File: config.mk
export PLATFORM = asap7
export DESIGN_NAME = sp_pop_ctrl_flat
export DESIGN_NICKNAME = d
export VERILOG_FILES = /design/src/rtl/sp_pkg.sv /design/src/rtl/sp_pop_ctrl_if.sv /design/src/rtl/sp_adder.sv /design/src/rtl/sp_pop_ctrl.sv /design/src/flat_wrapper.sv
export SDC_FILE = /design/constraint.sdc
export NUM_CORES = 1
export LEC_CHECK = 0
export BUFFER_PORTS_ARGS = -buffer_cell BUFx4_ASAP7_75t_R
export CAP_MARGIN = 40
export CORE_UTILIZATION = 48
export CORNER = WC
export CTS_CLUSTER_SIZE = 25
export DETAILED_ROUTE_END_ITERATION = 7
export GPL_TIMING_DRIVEN = 0
export PLACE_DENSITY_LB_ADDON = 0.08
export RECOVER_POWER = 100
export SLEW_MARGIN = 20
export SYNTH_ARGS = -nofsm -noshare
export SYNTH_HDL_FRONTEND = slang
export SYNTH_SLANG_ARGS = --single-unit
File: constraint.sdc
# times in ps, capacitances in fF
create_clock -name clk -period 320 [get_ports clk]
set_input_delay 0 -clock clk [delete_from_list [all_inputs] [get_ports clk]]
set_output_delay 0 -clock clk [all_outputs]
set_load 10 [all_outputs]
File: src/rtl/sp_pkg.sv
// Shared definitions for the stack-pointer push/pop paths: FSM states and
// default stack geometry.
package sp_pkg;

    localparam int          W_DEFAULT         = 16;
    localparam logic [15:0] STACK_TOP_DEFAULT = 16'hFFFF;

    typedef enum logic [2:0] {
        IDLE  = 3'd0,
        ISSUE = 3'd1,
        WAIT  = 3'd2,
        DONE  = 3'd3,
        ERR   = 3'd4
    } sp_state_e;

endpackage

File: src/rtl/sp_pop_ctrl_if.sv
// Stack-memory read port: one-cycle read strobe with held address, answered
// by a read-valid pulse carrying the data.
interface sp_pop_ctrl_if
    import sp_pkg::*;
#(
    parameter int W = W_DEFAULT
);

    logic         mem_rd_en;
    logic [W-1:0] mem_addr;
    logic [W-1:0] mem_rd_data;
    logic         mem_rd_valid;

    modport master (
        output mem_rd_en,
        output mem_addr,
        input  mem_rd_data,
        input  mem_rd_valid
    );

    modport slave (
        input  mem_rd_en,
        input  mem_addr,
        output mem_rd_data,
        output mem_rd_valid
    );

endinterface

File: src/rtl/sp_adder.sv
// Combinational W-bit +1 incrementer for the pop path; mirror of the push-side
// decrementer. Wraps modulo 2^W.
module sp_adder
    import sp_pkg::*;
#(
    parameter int W = W_DEFAULT
) (
    input  logic [W-1:0] a,
    output logic [W-1:0] y
);

    assign y = a + W'(1);

endmodule

File: src/rtl/sp_pop_ctrl.sv
// Stack-pop / return controller: increments SP, reads the return address from
// stack memory, then presents it to the PC logic and writes SP back.
module sp_pop_ctrl
    import sp_pkg::*;
#(
    parameter int           W         = W_DEFAULT,
    parameter logic [W-1:0] STACK_TOP = W'(STACK_TOP_DEFAULT)
) (
    input  logic          clk,
    input  logic          rst,
    input  logic          ret_req,
    input  logic [W-1:0]  sp_in,
    sp_pop_ctrl_if.master mem,
    output logic [W-1:0]  sp_out,
    output logic          sp_we,
    output logic [W-1:0]  ret_addr,
    output logic          ret_valid,
    output logic          busy,
    output logic          underflow
);

    sp_state_e    state_q, state_d;
    logic [W-1:0] sp_inc;
    logic [W-1:0] sp_inc_q, sp_inc_d;
    logic         mem_rd_en_q, mem_rd_en_d;
    logic [W-1:0] mem_addr_q, mem_addr_d;
    logic [W-1:0] sp_out_q, sp_out_d;
    logic         sp_we_q, sp_we_d;
    logic [W-1:0] ret_addr_q, ret_addr_d;
    logic         ret_valid_q, ret_valid_d;
    logic         busy_q, busy_d;
    logic         underflow_q, underflow_d;

    sp_adder #(.W(W)) u_sp_adder (
        .a (sp_in),
        .y (sp_inc)
    );

    // Outputs are registered, so each one is computed from the state being
    // entered rather than the state being left.
    always_comb begin
        state_d     = state_q;
        sp_inc_d    = sp_inc_q;
        mem_rd_en_d = 1'b0;
        mem_addr_d  = mem_addr_q;
        sp_out_d    = sp_out_q;
        sp_we_d     = 1'b0;
        ret_addr_d  = ret_addr_q;
        ret_valid_d = 1'b0;
        underflow_d = 1'b0;

        case (state_q)
            IDLE: begin
                if (ret_req) begin
                    if (sp_in == STACK_TOP) begin
                        state_d     = ERR;
                        underflow_d = 1'b1;
                    end else begin
                        state_d     = ISSUE;
                        sp_inc_d    = sp_inc;
                        mem_rd_en_d = 1'b1;
                        mem_addr_d  = sp_inc;
                    end
                end
            end
            ISSUE: begin
                state_d = WAIT;
            end
            WAIT: begin
                if (mem.mem_rd_valid) begin
                    state_d     = DONE;
                    ret_addr_d  = mem.mem_rd_data;
                    sp_out_d    = sp_inc_q;
                    ret_valid_d = 1'b1;
                    sp_we_d     = 1'b1;
                end
            end
            DONE: begin
                state_d = IDLE;
            end
            ERR: begin
                state_d = IDLE;
            end
            default: begin
                state_d = IDLE;
            end
        endcase

        busy_d = (state_d != IDLE);
    end

    always_ff @(posedge clk) begin
        if (rst) begin
            state_q     <= IDLE;
            sp_inc_q    <= '0;
            mem_rd_en_q <= 1'b0;
            mem_addr_q  <= '0;
            sp_out_q    <= STACK_TOP;
            sp_we_q     <= 1'b0;
            ret_addr_q  <= '0;
            ret_valid_q <= 1'b0;
            busy_q      <= 1'b0;
            underflow_q <= 1'b0;
        end else begin
            state_q     <= state_d;
            sp_inc_q    <= sp_inc_d;
            mem_rd_en_q <= mem_rd_en_d;
            mem_addr_q  <= mem_addr_d;
            sp_out_q    <= sp_out_d;
            sp_we_q     <= sp_we_d;
            ret_addr_q  <= ret_addr_d;
            ret_valid_q <= ret_valid_d;
            busy_q      <= busy_d;
            underflow_q <= underflow_d;
        end
    end

    assign mem.mem_rd_en = mem_rd_en_q;
    assign mem.mem_addr  = mem_addr_q;
    assign sp_out        = sp_out_q;
    assign sp_we         = sp_we_q;
    assign ret_addr      = ret_addr_q;
    assign ret_valid     = ret_valid_q;
    assign busy          = busy_q;
    assign underflow     = underflow_q;

endmodule

File: src/flat_wrapper.sv
// flat-port wrapper written by rule: the top's interface ports become plain ports
module sp_pop_ctrl_flat import sp_pkg::*;
#(
    parameter int           W         = W_DEFAULT,
    parameter logic [W-1:0] STACK_TOP = W'(STACK_TOP_DEFAULT)
)
  (clk, rst, ret_req, sp_in, sp_out, sp_we, ret_addr, ret_valid, busy, underflow, mem_mem_rd_en, mem_mem_addr, mem_mem_rd_data, mem_mem_rd_valid);
  sp_pop_ctrl_if #(.W(W)) mem_i ();
  input  logic clk;
  input  logic rst;
  input  logic ret_req;
  input  logic [W-1:0] sp_in;
  output logic [W-1:0] sp_out;
  output logic sp_we;
  output logic [W-1:0] ret_addr;
  output logic ret_valid;
  output logic busy;
  output logic underflow;
  output wire logic [$bits(mem_i.mem_rd_en)-1:0] mem_mem_rd_en;
  output wire logic [$bits(mem_i.mem_addr)-1:0] mem_mem_addr;
  input wire logic [$bits(mem_i.mem_rd_data)-1:0] mem_mem_rd_data;
  input wire logic [$bits(mem_i.mem_rd_valid)-1:0] mem_mem_rd_valid;
  assign mem_mem_rd_en = mem_i.mem_rd_en;
  assign mem_mem_addr = mem_i.mem_addr;
  assign mem_i.mem_rd_data = mem_mem_rd_data;
  assign mem_i.mem_rd_valid = mem_mem_rd_valid;
  sp_pop_ctrl #(.W(W), .STACK_TOP(STACK_TOP)) u_core (.clk(clk), .rst(rst), .ret_req(ret_req), .sp_in(sp_in), .mem(mem_i), .sp_out(sp_out), .sp_we(sp_we), .ret_addr(ret_addr), .ret_valid(ret_valid), .busy(busy), .underflow(underflow));
endmodule
File: asap7_excerpts/config.mk
# Excerpt of asap7/config.mk
# A value set with ?= is a default, which the design's own settings replace.
export DONT_USE_CELLS          = *x1p*_ASAP7* *xp*_ASAP7*
export DONT_USE_CELLS          += SDF* ICG*
export PLACE_DENSITY ?= 0.60
export MIN_ROUTING_LAYER       ?= M2
export MIN_CLK_ROUTING_LAYER   ?= M4
export MAX_ROUTING_LAYER       ?= M7
File: asap7_excerpts/tech.lef
# Excerpt of asap7/lef/asap7_tech_1x_201209.lef
LAYER M1
  TYPE ROUTING ;
  DIRECTION VERTICAL ;
  PITCH 0.036 ;
  WIDTH 0.018 ;
END M1
LAYER M2
  TYPE ROUTING ;
  DIRECTION HORIZONTAL ;
  WIDTH 0.018 ;
  PITCH 0.045 0.036 ;
END M2
LAYER M3
  TYPE ROUTING ;
  DIRECTION VERTICAL ;
  PITCH 0.036 ;
  WIDTH 0.018 ;
END M3
LAYER M4
  TYPE ROUTING ;
  DIRECTION HORIZONTAL ;
  PITCH 0.048 ;
  WIDTH 0.024 ;
END M4
LAYER M5
  TYPE ROUTING ;
  DIRECTION VERTICAL ;
  PITCH 0.048 ;
  WIDTH 0.024 ;
END M5
LAYER M6
  TYPE ROUTING ;
  DIRECTION HORIZONTAL ;
  PITCH 0.064 ;
  WIDTH 0.032 ;
END M6
LAYER M7
  TYPE ROUTING ;
  DIRECTION VERTICAL ;
  PITCH 0.064 ;
  WIDTH 0.032 ;
  TYPE ROUTING ;
  DIRECTION VERTICAL ;
END M7
# Excerpt of asap7/lef/asap7sc7p5t_28_R_1x_220121a.lef
SITE asap7sc7p5t
  CLASS CORE ;
  SIZE 0.054 BY 0.270 ;
END asap7sc7p5t
File: asap7_excerpts/setRC.tcl
# Excerpt of asap7/setRC.tcl
# Resistance in kohm and capacitance in fF, per um of wire. Final timing uses extracted values instead.
set_layer_rc -layer M2 -resistance 4.62311E-02 -capacitance 1.84542E-01
set_layer_rc -layer M3 -resistance 3.63251E-02 -capacitance 1.53955E-01
set_layer_rc -layer M4 -resistance 2.03083E-02 -capacitance 1.89434E-01
set_layer_rc -layer M5 -resistance 1.93005E-02 -capacitance 1.71593E-01
set_layer_rc -layer M6 -resistance 1.18619E-02 -capacitance 1.76146E-01
set_layer_rc -layer M7 -resistance 1.25311E-02 -capacitance 1.47030E-01
set_wire_rc -signal -resistance 3.23151E-02 -capacitance 1.73323E-01
set_wire_rc -clock -resistance 5.13971E-02 -capacitance 1.44549E-01
File: asap7_excerpts/cells.lib
/* Parts of the Liberty data used for synthesis and timing (excerpt, values as in the source). It
   holds, for a selection of cell families, the type with the most instances after synthesis of the
   first run. Some cells of the worst setup path after synthesis of the first run are included.
   Delay tables are given for some arcs of that path, cut to the rows and columns near its slews and
   loads. Units and nominal conditions, the same in each file, are given once. Everything else is
   left out. */
/* asap7/lib/NLDM/asap7sc7p5t_INVBUF_RVT_SS_nldm_220122.lib.gz */
library (asap7sc7p5t_INVBUF_RVT_SS_nldm_211120) {
  delay_model : table_lookup;
  capacitive_load_unit (1,ff);
  leakage_power_unit : "1pW";
  time_unit : "1ps";
  voltage_unit : "1V";
  input_threshold_pct_fall : 50;
  input_threshold_pct_rise : 50;
  nom_temperature : 100;
  nom_voltage : 0.63;
  output_threshold_pct_fall : 50;
  output_threshold_pct_rise : 50;
  slew_lower_threshold_pct_fall : 10;
  slew_lower_threshold_pct_rise : 10;
  slew_upper_threshold_pct_fall : 90;
  slew_upper_threshold_pct_rise : 90;
  operating_conditions (PVT_0P63V_100C) {
    process : 1;
    temperature : 100;
    voltage : 0.63;
  }
  lu_table_template (delay_template_7x7_x1) {
    variable_1 : input_net_transition;
    variable_2 : total_output_net_capacitance;
  }
  cell (BUFx2_ASAP7_75t_R) {
    area : 0.0729;
    leakage_power () {
      value : 1885.9;
    }
    pin (Y) {
      direction : output;
      function : "A";
    }
    pin (A) {
      direction : input;
      capacitance : 0.5065;
      rise_capacitance : 0.5065;
      fall_capacitance : 0.506375;
    }
  }
  cell (BUFx3_ASAP7_75t_R) {
    area : 0.08748;
    pin (Y) {
      direction : output;
      function : "A";
      timing () {
        related_pin : "A";
        timing_sense : positive_unate;
        timing_type : combinational;
        cell_fall (delay_template_7x7_x1) {
          index_1 ("40, 80");
          index_2 ("5.76, 11.52");
          values ( \
            "46.0787, 56.0753", \
            "57.2445, 67.4644" \
          );
        }
      }
    }
    pin (A) {
      direction : input;
      capacitance : 0.587707;
      rise_capacitance : 0.587656;
      fall_capacitance : 0.587707;
    }
  }
  cell (INVx1_ASAP7_75t_R) {
    area : 0.04374;
    leakage_power () {
      value : 707.158;
    }
    pin (Y) {
      direction : output;
      function : "!A";
    }
    pin (A) {
      direction : input;
      capacitance : 0.578766;
      rise_capacitance : 0.578766;
      fall_capacitance : 0.578112;
    }
  }
}
/* asap7/lib/NLDM/asap7sc7p5t_SEQ_RVT_SS_nldm_220123.lib */
library (asap7sc7p5t_SEQ_RVT_SS_nldm_220123) {
  lu_table_template (delay_template_7x7) {
    variable_1 : input_net_transition;
    variable_2 : total_output_net_capacitance;
  }
  cell (DFFHQNx1_ASAP7_75t_R) {
    area : 0.2916;
    leakage_power () {
      value : 3148.24;
    }
    pin (QN) {
      direction : output;
      function : "IQN";
      timing () {
        related_pin : "CLK";
        timing_sense : non_unate;
        timing_type : rising_edge;
        cell_rise (delay_template_7x7) {
          index_1 ("5, 10");
          index_2 ("1.44, 2.88");
          values ( \
            "76.5347, 89.0468", \
            "78.3365, 90.8545" \
          );
        }
      }
    }
    pin (CLK) {
      direction : input;
      capacitance : 0.446638;
      rise_capacitance : 0.446567;
      fall_capacitance : 0.446638;
    }
    pin (D) {
      direction : input;
      capacitance : 0.524726;
      rise_capacitance : 0.524726;
      fall_capacitance : 0.518657;
    }
    ff (IQN,IQNN) {
      clocked_on : "CLK";
      next_state : "!D";
    }
  }
}
/* asap7/lib/NLDM/asap7sc7p5t_SIMPLE_RVT_SS_nldm_211120.lib.gz */
library (asap7sc7p5t_SIMPLE_RVT_SS_nldm_211120) {
  lu_table_template (delay_template_7x7_x1) {
    variable_1 : input_net_transition;
    variable_2 : total_output_net_capacitance;
  }
  cell (NAND2x1_ASAP7_75t_R) {
    area : 0.08748;
    leakage_power () {
      value : 1019.9;
    }
    pin (Y) {
      direction : output;
      function : "(!A) + (!B)";
      timing () {
        related_pin : "B";
        timing_sense : negative_unate;
        timing_type : combinational;
        cell_rise (delay_template_7x7_x1) {
          index_1 ("20, 40");
          index_2 ("0.72, 1.44");
          values ( \
            "17.548, 22.3197", \
            "23.1055, 29.3877" \
          );
        }
      }
    }
    pin (A) {
      direction : input;
      capacitance : 0.924899;
      rise_capacitance : 0.924899;
      fall_capacitance : 0.89242;
    }
    pin (B) {
      direction : input;
      capacitance : 0.924444;
      rise_capacitance : 0.924352;
      fall_capacitance : 0.924444;
    }
  }
  cell (OR3x1_ASAP7_75t_R) {
    area : 0.08748;
    pin (Y) {
      direction : output;
      function : "(A) + (B) + (C)";
      timing () {
        related_pin : "C";
        timing_sense : positive_unate;
        timing_type : combinational;
        cell_fall (delay_template_7x7_x1) {
          index_1 ("20, 40");
          index_2 ("1.44, 2.88");
          values ( \
            "51.8108, 60.8392", \
            "55.4759, 64.4735" \
          );
        }
      }
    }
    pin (A) {
      direction : input;
      capacitance : 0.549179;
      rise_capacitance : 0.549179;
      fall_capacitance : 0.548439;
    }
    pin (B) {
      direction : input;
      capacitance : 0.510903;
      rise_capacitance : 0.504309;
      fall_capacitance : 0.510903;
    }
    pin (C) {
      direction : input;
      capacitance : 0.511424;
      rise_capacitance : 0.50249;
      fall_capacitance : 0.511424;
    }
  }
}
After elaboration in Yosys (flattened, before gate mapping)

Cells that the tools add are included.
W data, S select, Z words.

Bits in registers: 55
Input port bits: 36
Output and inout port bits: 53
Word-level logic and storage cells: 29

$add $sub $neg: 1
Equal/unequal tests: 3
Muxes and demuxes: 7
Bitwise gates (word level): 4
Reductions and logical operators: 6

Operator list:

| cell                    | number |
|---|---|
| $add A16 B1 Y16 const B | 1 |
| $eq A16 B16 Y1 const B  | 1 |
| $mux W3                 | 3 |
| $pmux W3 S3             | 1 |
| $not A1 Y1              | 4 |
| $eq A3 B1 Y1 const B    | 1 |
| $eq A3 B2 Y1 const B    | 1 |
| $logic_not A3 Y1        | 1 |
| $mux W1                 | 3 |
| $reduce_and A3 Y1       | 1 |
| $reduce_bool A3 Y1      | 1 |
| $reduce_or A3 Y1        | 1 |
| $reduce_and A2 Y1       | 1 |
| $reduce_or A2 Y1        | 1 |

Longest topological paths before layout

Gate-level depths: netlist of the first run.

Word-level depth: 5
Mapped depth: 7
Gate-level depth less buffers: 4

Cells and area by module

Synthesis of the first run repeated with hierarchy kept, for this count alone.

Cell total of the unflattened synthesis: 309
Area, all modules: 39.730 um^2

Modules (own cells, without submodules):

| module      | times used | cells an instance | area an instance (um^2) | seq. area each (um^2) |
|---|---|---|---|---|
| sp_pop_ctrl | 1          | 274               | 34.832                  | 16.038 |
| sp_adder    | 1          | 35                | 4.899                   | 0.000 |

Worst setup path after synthesis of the first run

No wires, ideal clock.

Kind: register to register
Start point: register u_core.state_q[0]
End point: register u_core.sp_out_q[0] (netlist: u_core.sp_out[0])
Library setup time: 28.7 ps
Data arrival time: 332.5 ps
Required time: 291.3 ps
Setup slack: -41.2 ps
Cell stages (with the launch flop): 7
Buffers on the path: 2
Clock period less this slack: 361.2 ps
Cell sequence: DFFHQNx1 > NAND2x1 > OR3x1 > BUFx2 > BUFx3 > NAND2x1 > AO21x1

Cells in the longest elaborated chain, start to end: 2

Ends and longest elaborated chain:

| item                        | RTL line           | text |
|---|---|---|
| start, declared             | sp_pop_ctrl.sv:22  | `sp_state_e state_q, state_d;` |
| start signal, assigned      | sp_pop_ctrl.sv:105 | `state_q <= state_d;` |
| $eq A3 B2 Y1                | sp_pop_ctrl.sv:52  | `case (state_q)` |
| $reduce_and A2 Y1 (no line) | n/a                |  |
| end signal, assigned        | sp_pop_ctrl.sv:109 | `sp_out_q <= sp_out_d;` |
| end, declared               | sp_pop_ctrl.sv:27  | `logic [W-1:0] sp_out_q, sp_out_d;` |

No other way between the ends.
A chain may end at the register's enable or synchronous reset.

Worst setup path in the final report of the first run

Start point: register u_core.state_q[1]
End point: register u_core.sp_out_q[0] (netlist: u_core.sp_out[0])

Same word-level chain as after synthesis.

Use of the excerpt's cells after synthesis of the first run

Cells by type:

| cell type        | number | area (um^2) |
|---|---|---|
| INVx1            | 58     | 2.537 |
| DFFHQNx1         | 55     | 16.038 |
| BUFx2            | 35     | 2.552 |
| NAND2x1          | 34     | 2.974 |
| OR3x1            | 9      | 0.787 |
| BUFx3            | 1      | 0.087 |
| other types (17) | 128    | 14.682 |
| total            | 320    | 39.658 |

Cell delays on the worst setup path before layout of the first run

No wires, ideal clock.

Kind: register to register
Clock arrival at the launching flip-flop: 0.0 ps

Arcs:

| cell type | timing arc | edge in and out | input slew (ps) | output load (fF) | cell delay (ps) |
|---|---|---|---|---|---|
| DFFHQNx1  | CLK -> QN  | rise -> rise    | 0.0             | 2.84             | 86.9 |
| NAND2x1   | B -> Y     | rise -> fall    | 58.3            | 1.49             | 26.1 |
| OR3x1     | C -> Y     | fall -> fall    | 29.6            | 2.47             | 60.0 |
| BUFx2     | A -> Y     | fall -> fall    | 36.4            | 7.59             | 55.8 |
| BUFx3     | A -> Y     | fall -> fall    | 44.5            | 9.24             | 53.4 |
| NAND2x1   | B -> Y     | fall -> rise    | 37.9            | 0.53             | 20.9 |
| AO21x1    | A2 -> Y    | rise -> rise    | 25.3            | 0.52             | 29.3 |

Data arrival time: 332.5 ps
Required time: 291.3 ps
Setup slack: -41.2 ps

==> run summary, run 1 <==
Critical Path AT - 413 ps
CP cell instances - BUFx3 -> OR3x1 -> BUFx6f -> BUFx12f -> NAND2x1 -> AO21x1
Routed wire length - 813 microns
Syn-to-layout area delta - 34.2%
Unique masters post-synth - 23
Top FF cell, synth - DFFHQNx1
Largest net degree at the start of global routing - 16
Clk Latency, worst-skew pair - 87 ps
Cell Area, Synth - 39.7 sq um
GR peak layer - M2
# clock sinks - 55
Relative slew slack - 73.2%
Crit path launch - u_core.state_q[1]$_SDFF_PP0_
Worst path bufs/invs - 3
Placed inst area - 51.6 sq um
Crit. path cell count - 6
Synth warn - 1
Reg2reg end - u_core.sp_out[0]$_SDFFE_PP1P_
Initial drt markers - 59
Max-cap violations - 0
Tightest Pin Transition - 85.7 ps
Status - finished with violations
Post-synth ARST share - 0%
Final Skew - 9.82 ps
Global-route wire length before repair - 1.32 mm
Endpoint of the worst setup timing path - u_core.sp_out[0]$_SDFFE_PP1P_
H-tree lvl count - 2
DR vias/cell - 5.87
Core Rows - 33
Max IR drop VDD - 0.00221 V
Synthesized area per cell - 0.124 sq um
Most frequent cells in the layout - BUFx2, INVx1, DFFHQNx1
Final GP Congestion - 0.516
Vias post-DR - 3006
FF-to-FF Start - u_core.state_q[1]$_SDFF_PP0_
Initial Utilization - 49.4%
Finished Cell Area - 53.2 sq um
GR Layer Usage M2 - 17.9%
DRC - 0
Chip height - 11.1 microns
Cells after DPL - 472
RSZ-0062 raised after global routing - yes
Worst EP required - 386 ps
Min Tclk post-route - 347 ps
Leakage power - 704 nW
Clock buffer depth - 2
Kind of critical path - flop to flop
Root Buffer - BUFx2
CTS tree - built
Area occupied by multi-input gates - 18.4 sq um
M4 GRT Util - 3.48%
Crit. End Element - flop
Crit-path slowest cell - DFFHQNx1
CP Launch Type - flop
Hold Path Class - input port to flop
DP Worst Slack - -46.4 ps
Floorplan Core Area - 80.4 sq um
Period Utilization, post-route - 108%
Final Non-Filler Cells - 512
Final nets - 481
GRT Total Usage - 8.14%
Gate Count Post-Synth - 320
I/O Buffers - 86
Drt wl/cell - 1.59 microns
Setup violators final - 46
Failing checks - negative setup slack
Number of global-route vias before repair - 2976
FF+latch area - 16.0 sq um
Dpl hpwl - 593 microns
Sequential share of the synthesized area - 40.4%
Final ANT Viol Nets - 0
Total Neg Setup Slack - -694 ps
Syn_nets - 356
Critical-path maximum fanout - 10
Ports - 89
Reg-to-reg slack, setup - -27 ps
Crit path max-delay family - buffers and inverters
F_max - 2890 MHz
CP max stage delay - 98 ps
TritonCTS buffer count - 5
PD cells - 7680 mW/mm^2
Area contributors post-synth - DFFHQNx1, NAND2x1, OA211x2
Endpoints failing hold - 0
Final WS setup - -26.6 ps
Slew Limit Fails - 0
Drt pass-1 iters - 2
Most common cell after layout, fill and taps aside - BUFx2
R2R cell count - 6
Die Span X - 11.1 microns
Area leader, netlist - DFFHQNx1
Clock transition at path regs - 73 ps
Share of layout cells above drive strength 1 - 55.2%
Fillcell total - 452
Post-synth top area share - 40.4%
M3 Use GR - 16.1%
Grt ovf - 0
Hold_ws - 6.78 ps
Register bit total from synthesis - 55
Die Area - 123 sq um
Antenna diodes - 0
sequential cells by signal, indices dropped and copies added, names as in the netlist:
signal                flops
u_core.underflow          1
u_core.mem.mem_rd_en      1
u_core.sp_we              1
u_core.ret_addr          16
u_core.busy               1
u_core.state_q            3
u_core.mem.mem_addr      16
u_core.sp_out            16
timing repair:
action / 4_1_cts / 5_1_grt
gates cloned: 2 / 1
setup endpoints to repair: 49 / 50
hold buffers: 37 / 1
gates resized for setup: 9 / 6
setup buffers: 9 / 1
pin swaps: 8 / 6
hold endpoints to repair: 33 / 1
synthesized netlist by cell type, drive strengths merged, types with 5 or more instances:
| master | instances |
|---|---|
| AND2 | 5 |
| AND3 | 10 |
| AND4 | 12 |
| AO21 | 17 |
| AOI211 | 9 |
| BUF | 40 |
| DFFHQN | 55 |
| INV | 58 |
| NAND2 | 34 |
| OA21 | 10 |
| OA211 | 23 |
| OR2 | 16 |
| OR3 | 9 |
| XNOR2 | 10 |
layout make-up:
cell class                      count  area share (%)
Multi-Input combinational cell    167            34.6
Inverter                           58            4.77
Tap cell                           66            3.62
Buffer                             21            4.66
Timing Repair Buffer              137            21.0
Sequential cell                    55            30.1
Clock buffer                        8            1.26
worst min path at each step:
stage	from	end	slack, ps	depth (start not counted)
floorplan	sp_in[10]	u_core.mem.mem_addr[10]$_SDFFE_PP0P_	34	2
global placement	rst	u_core.sp_out[9]$_SDFFE_PP1P_	59	2
detailed placement	rst	u_core.sp_out[11]$_SDFFE_PP1P_	59	2
CTS	sp_in[8]	u_core.mem.mem_addr[8]$_SDFFE_PP0P_	5	5
global route	sp_in[13]	u_core.state_q[2]$_SDFF_PP0_	4	4
finish	sp_in[8]	u_core.mem.mem_addr[8]$_SDFFE_PP0P_	7	5
metal layers:
layer  routed length (microns)  up-vias
M1                           -     1261
M2                         315     1531
M3                         393      166
M4                          73       48
M5                          31        0
M6                           0        0
M7                           0        -
cells by family (layout without fill, tap and decap cells):
kind of cell | after synthesis | in the layout | share of synthesized area [%]
buffers and inverters | 98 | 224 | 14.5
AND/OR/NAND/NOR | 94 | 94 | 22.3
AO/OA/AOI/OAI | 59 | 59 | 17.1
flip-flops | 55 | 55 | 40.4
XOR/XNOR | 14 | 14 | 5.66
report_power, final:
part	total [mW]	switching, mW	internal, mW
clock	0.0713	0.0475	0.0238
sequential	0.189	0.00865	0.181
combinational	0.148	0.0872	0.0600
total	0.408	0.143	0.264
worst register-to-register path, stage by stage (launching register included):
cell and delay, ps:
DFFHQNx1 98, BUFx3 37, OR3x1 62, BUFx6f 41
BUFx12f 35, NAND2x1 22, AO21x1 30
per-stage QoR:
step / power, mW / util, %
floorplan: 0.307 / -
global placement: 0.346 / 64.2
detailed placement: 0.346 / 64.2
CTS: 0.418 / 68.3
global route: 0.420 / 66.2
finish: 0.408 / 66.2
(Power assumes the default switching activity.)
==> inputs of run 2 (changes only) <==
- CORE_UTILIZATION: 48 -> 49
- CTS_BUF_LIST: default -> BUFx2_ASAP7_75t_R BUFx4_ASAP7_75t_R BUFx8_ASAP7_75t_R
==> run summary, run 2 (synthesis results as in run 1) <==
Drt wl/cell - 1.58 microns (-0.34%)
Antenna diodes - 0 (unchanged)
Kind of critical path - flop to flop
Final WS setup - -27.7 ps (-1.09 ps)
Final nets - 484 (+0.62%)
Most common cell after layout, fill and taps aside - BUFx2
F_max - 2880 MHz (-0.31%)
Leakage power - 710 nW (+0.81%)
TritonCTS buffer count - 5 (unchanged)
GRT Total Usage - 8.40% (+0.26 points)
# clock sinks - 55 (unchanged)
I/O Buffers - 86 (unchanged)
Die Span X - 11.0 microns (-0.84%)
DRC - 0 (unchanged)
Slew Limit Fails - 0 (unchanged)
Die Area - 121 sq um (-1.7%)
Worst EP required - 391 ps (+4 ps)
Failing checks - negative setup slack
Placed inst area - 51.6 sq um (unchanged)
Share of layout cells above drive strength 1 - 56.1% (+0.97 points)
Max IR drop VDD - 0.00259 V (+17%)
Initial Utilization - 49.7% (+0.30 points)
Core Rows - 33 (unchanged)
Dpl hpwl - 581 microns (-2.0%)
Max-cap violations - 0 (unchanged)
Drt pass-1 iters - 2 (unchanged)
Status - finished with violations
Initial drt markers - 36 (-39%)
Clock transition at path regs - 82 ps (+9 ps)
Clk Latency, worst-skew pair - 89 ps (+3 ps)
RSZ-0062 raised after global routing - yes
Fillcell total - 475 (+5.1%)
Floorplan Core Area - 79.9 sq um (-0.60%)
PD cells - 7600 mW/mm^2 (-1.0%)
Number of global-route vias before repair - 2915 (-2.0%)
CP Launch Type - flop
Endpoints failing hold - 0 (unchanged)
Routed wire length - 815 microns (+0.25%)
Clock buffer depth - 2 (unchanged)
CTS tree - built
Min Tclk post-route - 348 ps (+1.09 ps)
Total power - 407 uW (-0.34%)
Grt ovf - 0 (unchanged)
Critical Path AT - 418 ps (+5 ps)
Setup violators final - 45 (-2.2%)
Root Buffer - BUFx2
Most frequent cells in the layout - BUFx2, INVx1, DFFHQNx1
Global-route wire length before repair - 1.35 mm (+2.0%)
Relative slew slack - 73.3% (about the same)
DR vias/cell - 5.86 (-0.15%)
Syn-to-layout area delta - 35.1%
Hold Path Class - input port to flop
Vias post-DR - 3019 (+0.43%)
Final Skew - 12.1 ps (+2.23 ps)
Final GP Congestion - 0.517 (+0.19%)
Period Utilization, post-route - 109% (+0.34 points)
Ports - 89 (unchanged)
H-tree lvl count - 2 (unchanged)
Finished Cell Area - 53.6 sq um (+0.69%)
Crit. End Element - flop
Tightest Pin Transition - 85.6 ps (-0.0801 ps)
Critical-path maximum fanout - 6 (-4)
Chip height - 11.0 microns (-0.84%)
Final ANT Viol Nets - 0 (unchanged)
Largest net degree at the start of global routing - 18 (+2)
-- run 2: cell types whose count changed in the layout (fill, tap and decap cells not counted), sizes merged --
cell / change
INV: +3
-- run 2: area by class of cell --
type                       count  area [sq um]  share of cell area, %
multi-input combinational    167          18.5                   34.5
sequential                    55          16.0                   29.9
timing repair buffer         144          12.0                   22.4
inverter                      58          2.55                   4.76
buffer                        17          2.00                   3.73
tap                           66          1.92                   3.59
clock buffer                   5         0.365                  0.680
clock inverter                 3         0.233                  0.435
-- run 2: metrics by stage --
stage	setup WS, ps	utilization (%)	hold WS (ps)	instances	TNS (ps)
4_1_cts	-28.9	68.6	3.08	513	-843
6_report	-27.7	67.1	5.33	515	-826
3_3_place_gp	-45.3	64.6	59.5	472	-1090
2_1_floorplan	-25.0	-	34.0	320	-447
5_1_grt	-37.7	67.1	1.92	515	-1174
3_5_place_dp	-47.4	64.6	60.2	472	-1207
-- run 2: where the power goes --
part	total (mW)	switching (mW)	leakage, nW	internal (mW)
registers	0.190	0.00893	159	0.181
logic	0.149	0.0873	543	0.0607
clock network	0.0686	0.0520	8.25	0.0166
-- run 2: per-layer routing --
layer	wire length, microns	global-route usage [%]	vias to the layer above
M1	-	-	1267
M2	349	19.4	1562
M3	380	16.4	144
M4	52	2.61	46
M5	33	2.54	0
M6	0	0	0
M7	0	0	-
-- run 2: worst paths after layout --
| kind | start | to | slack, ps | depth (start not counted) |
|---|---|---|---|---|
| setup / recovery | u_core.state_q[0]$_SDFF_PP0_ | u_core.sp_out[0]$_SDFFE_PP1P_ | -28 | 6 |
| hold / removal | sp_in[8] | u_core.mem.mem_addr[8]$_SDFFE_PP0P_ | 5 | 5 |
| setup reg to reg | u_core.state_q[0]$_SDFF_PP0_ | u_core.sp_out[0]$_SDFFE_PP1P_ | -28 | 6 |
| hold reg to reg | u_core.mem.mem_addr[4]$_SDFFE_PP0P_ | u_core.sp_out[4]$_SDFFE_PP1P_ | 91 | 2 |
-- run 2: worst max-delay path, cell delays in order (launching register included) --
cell      delay (ps)
DFFHQNx1         106
NAND2x1           26
OR3x2             73
BUFx6f            42
BUFx12f           32
NAND2x1           16
AO21x1            29
-- run 2: repair_timing --
| action | 4_1_cts | 5_1_grt |
|---|---|---|
| hold buffers | 36 | 5 |
| pin swaps | 16 | 10 |
| setup buffers | 9 | 6 |
| hold endpoints to repair | 42 | 5 |
| gates cloned | 3 | 1 |
| resized for setup | 14 | 15 |
| endpoints found under the setup margin | 50 | 51 |
==> inputs of run 3 (changes only) <==
- CORE_UTILIZATION: 49 -> 59
- clock period: 320 -> 445 ps (I/O delays scaled with it)
==> run summary, run 3 (synthesis results as in run 1) <==
Die Area - 104 sq um (-14%)
Relative slew slack - 73.0% (-0.28 points)
Global-route wire length before repair - 1.24 mm (-7.9%)
Root Buffer - BUFx2
Dpl hpwl - 571 microns (-1.8%)
Max IR drop VDD - 0.00153 V (-41%)
Antenna diodes - 0 (unchanged)
Max-cap violations - 0 (unchanged)
DR vias/cell - 5.95 (+1.5%)
Min Tclk post-route - 410 ps (+62.4 ps)
Tightest Pin Transition - 86.5 ps (+0.898 ps)
Post-CTS Resized - 0 (-14)
Most common cell after layout, fill and taps aside - BUFx2
F_max - 2440 MHz (-15%)
CP cell instances - NAND2x1 -> OR3x1 -> BUFx2 -> BUFx3 -> NAND2x1 -> AO21x1
Hold Path Class - input port to flop
Clock transition at path regs - 73 ps (-9 ps)
Hold_ws - 7.56 ps (+2.23 ps)
PD cells - 5570 mW/mm^2 (-27%)
CTS tree - built
R2R cell count - 6 (unchanged)
Setup violators final - 0 (-100%)
Clock buffer depth - 2 (unchanged)
Period Utilization, post-route - 92.2% (-16 points)
GRT Total Usage - 9.30% (+0.90 points)
HP Start - sp_in[14]
Routed wire length - 772 microns (-5.3%)
Number of global-route vias before repair - 2763 (-5.2%)
Crit-path most repeated cell - NAND2x1
Crit path launch - u_core.state_q[0]$_SDFF_PP0_
Crit-path slowest cell - DFFHQNx1
Vias post-DR - 2962 (-1.9%)
Largest net degree at the start of global routing - 17 (-1)
Core Rows - 30 (-9.1%)
Floorplan Core Area - 66.0 sq um (-17%)
Chip height - 10.2 microns (-7.3%)
Final Skew - 10.0 ps (-2.05 ps)
Initial drt markers - 62 (+72%)
Endpoints failing hold - 0 (unchanged)
Drt wl/cell - 1.55 microns (-2.0%)
Kind of critical path - flop to flop
Final ANT Viol Nets - 0 (unchanged)
Critical-path maximum fanout - 10 (+4)
Share of layout cells above drive strength 1 - 51.8% (-4.3 points)
CP max stage delay - 115 ps (+8 ps)
Leakage power - 664 nW (-6.5%)
FF-to-FF Start - u_core.state_q[0]$_SDFF_PP0_
Final nets - 473 (-2.3%)
Grt ovf - 0 (unchanged)
Die Span X - 10.2 microns (-7.3%)
RSZ-0062 raised after global routing - no
Ports - 89 (unchanged)
Crit. End Element - flop
Status - finished clean
Initial Utilization - 60.0% (+10 points)
Clk Latency, worst-skew pair - 87 ps (-3 ps)
# clock sinks - 55 (unchanged)
DRC - 0 (unchanged)
Critical Path AT - 477 ps (+58 ps)
CP Launch Type - flop
Hold Path Cell Cnt - 5 (unchanged)
I/O Buffers - 86 (unchanged)
H-tree lvl count - 2 (unchanged)
Final GP Congestion - 0.510 (-1.4%)
Slew Limit Fails - 0 (unchanged)
TritonCTS buffer count - 5 (unchanged)
Worst EP required - 512 ps (+121 ps)
Total Neg Setup Slack - 0 ps (+826 ps)
Most frequent cells in the layout - BUFx2, INVx1, DFFHQNx1
Syn-to-layout area delta - 28.2%
Drt pass-1 iters - 3 (+1)
[run 3: what timing repair did]
action / in CTS / in global routing
hold endpoints to repair: 20 / 0
hold buffers: 24 / 0
setup buffers: 0 / 0
[run 3: stage by stage]
step           utilization [%]  worst slack [ps]  cell area [sq um]  cells  total power, mW
2_1_floorplan                -              83.8               39.7    320            0.216
3_3_place_gp              76.0              55.7               50.2    466            0.244
3_5_place_dp              76.0              53.4               50.2    466            0.245
4_1_cts                   79.5              37.5               52.5    498            0.290
5_1_grt                   77.0              20.0               50.8    498            0.291
6_report                  77.0              34.9               50.8    498            0.283
[run 3: critical path, delay by kind of cell, from the launching register on]
family / cells / cell delay, ps
AOI/OAI and AO/OA: 1 / 31
DFF: 1 / 115
and+or+nand+nor: 3 / 121
buffers and inverters: 2 / 119
[run 3: area by class of cell]
| cell class | count | area (sq um) |
|---|---|---|
| buffer | 40 | 3.15 |
| clock buffer | 6 | 0.437 |
| timing repair buffer | 110 | 8.98 |
| sequential | 55 | 16.0 |
| multi-input combinational | 167 | 17.8 |
| inverter | 58 | 2.54 |
| clock inverter | 2 | 0.146 |
| fill | 379 | 15.2 |
| tap | 60 | 1.75 |
[run 3: final timing paths]
path	to	slack, ps
worst max-delay path	u_core.sp_out[4]$_SDFFE_PP1P_	35
worst min-delay path	u_core.mem.mem_addr[14]$_SDFFE_PP0P_	8
worst max register to register	u_core.sp_out[4]$_SDFFE_PP1P_	35
worst min register to register	u_core.sp_out[15]$_SDFFE_PP1P_	96
[run 3: per-layer routing]
layer	wire length, microns	GRT usage, %	vias up	part of all wire, %
M7	0	0	-	0
M4	76	3.87	52	9.8
M2	286	19.5	1509	37
M3	365	18.9	156	47
M5	44	3.02	0	5.7
M6	0	0	0	0
M1	-	-	1245	-
[run 3: where the power goes]
part	total [mW]	internal (mW)	switching, mW	leakage (nW)
Sequential	0.136	0.130	0.00617	159
Combinational	0.100	0.0388	0.0609	497
Clock	0.0468	0.0123	0.0345	7.78
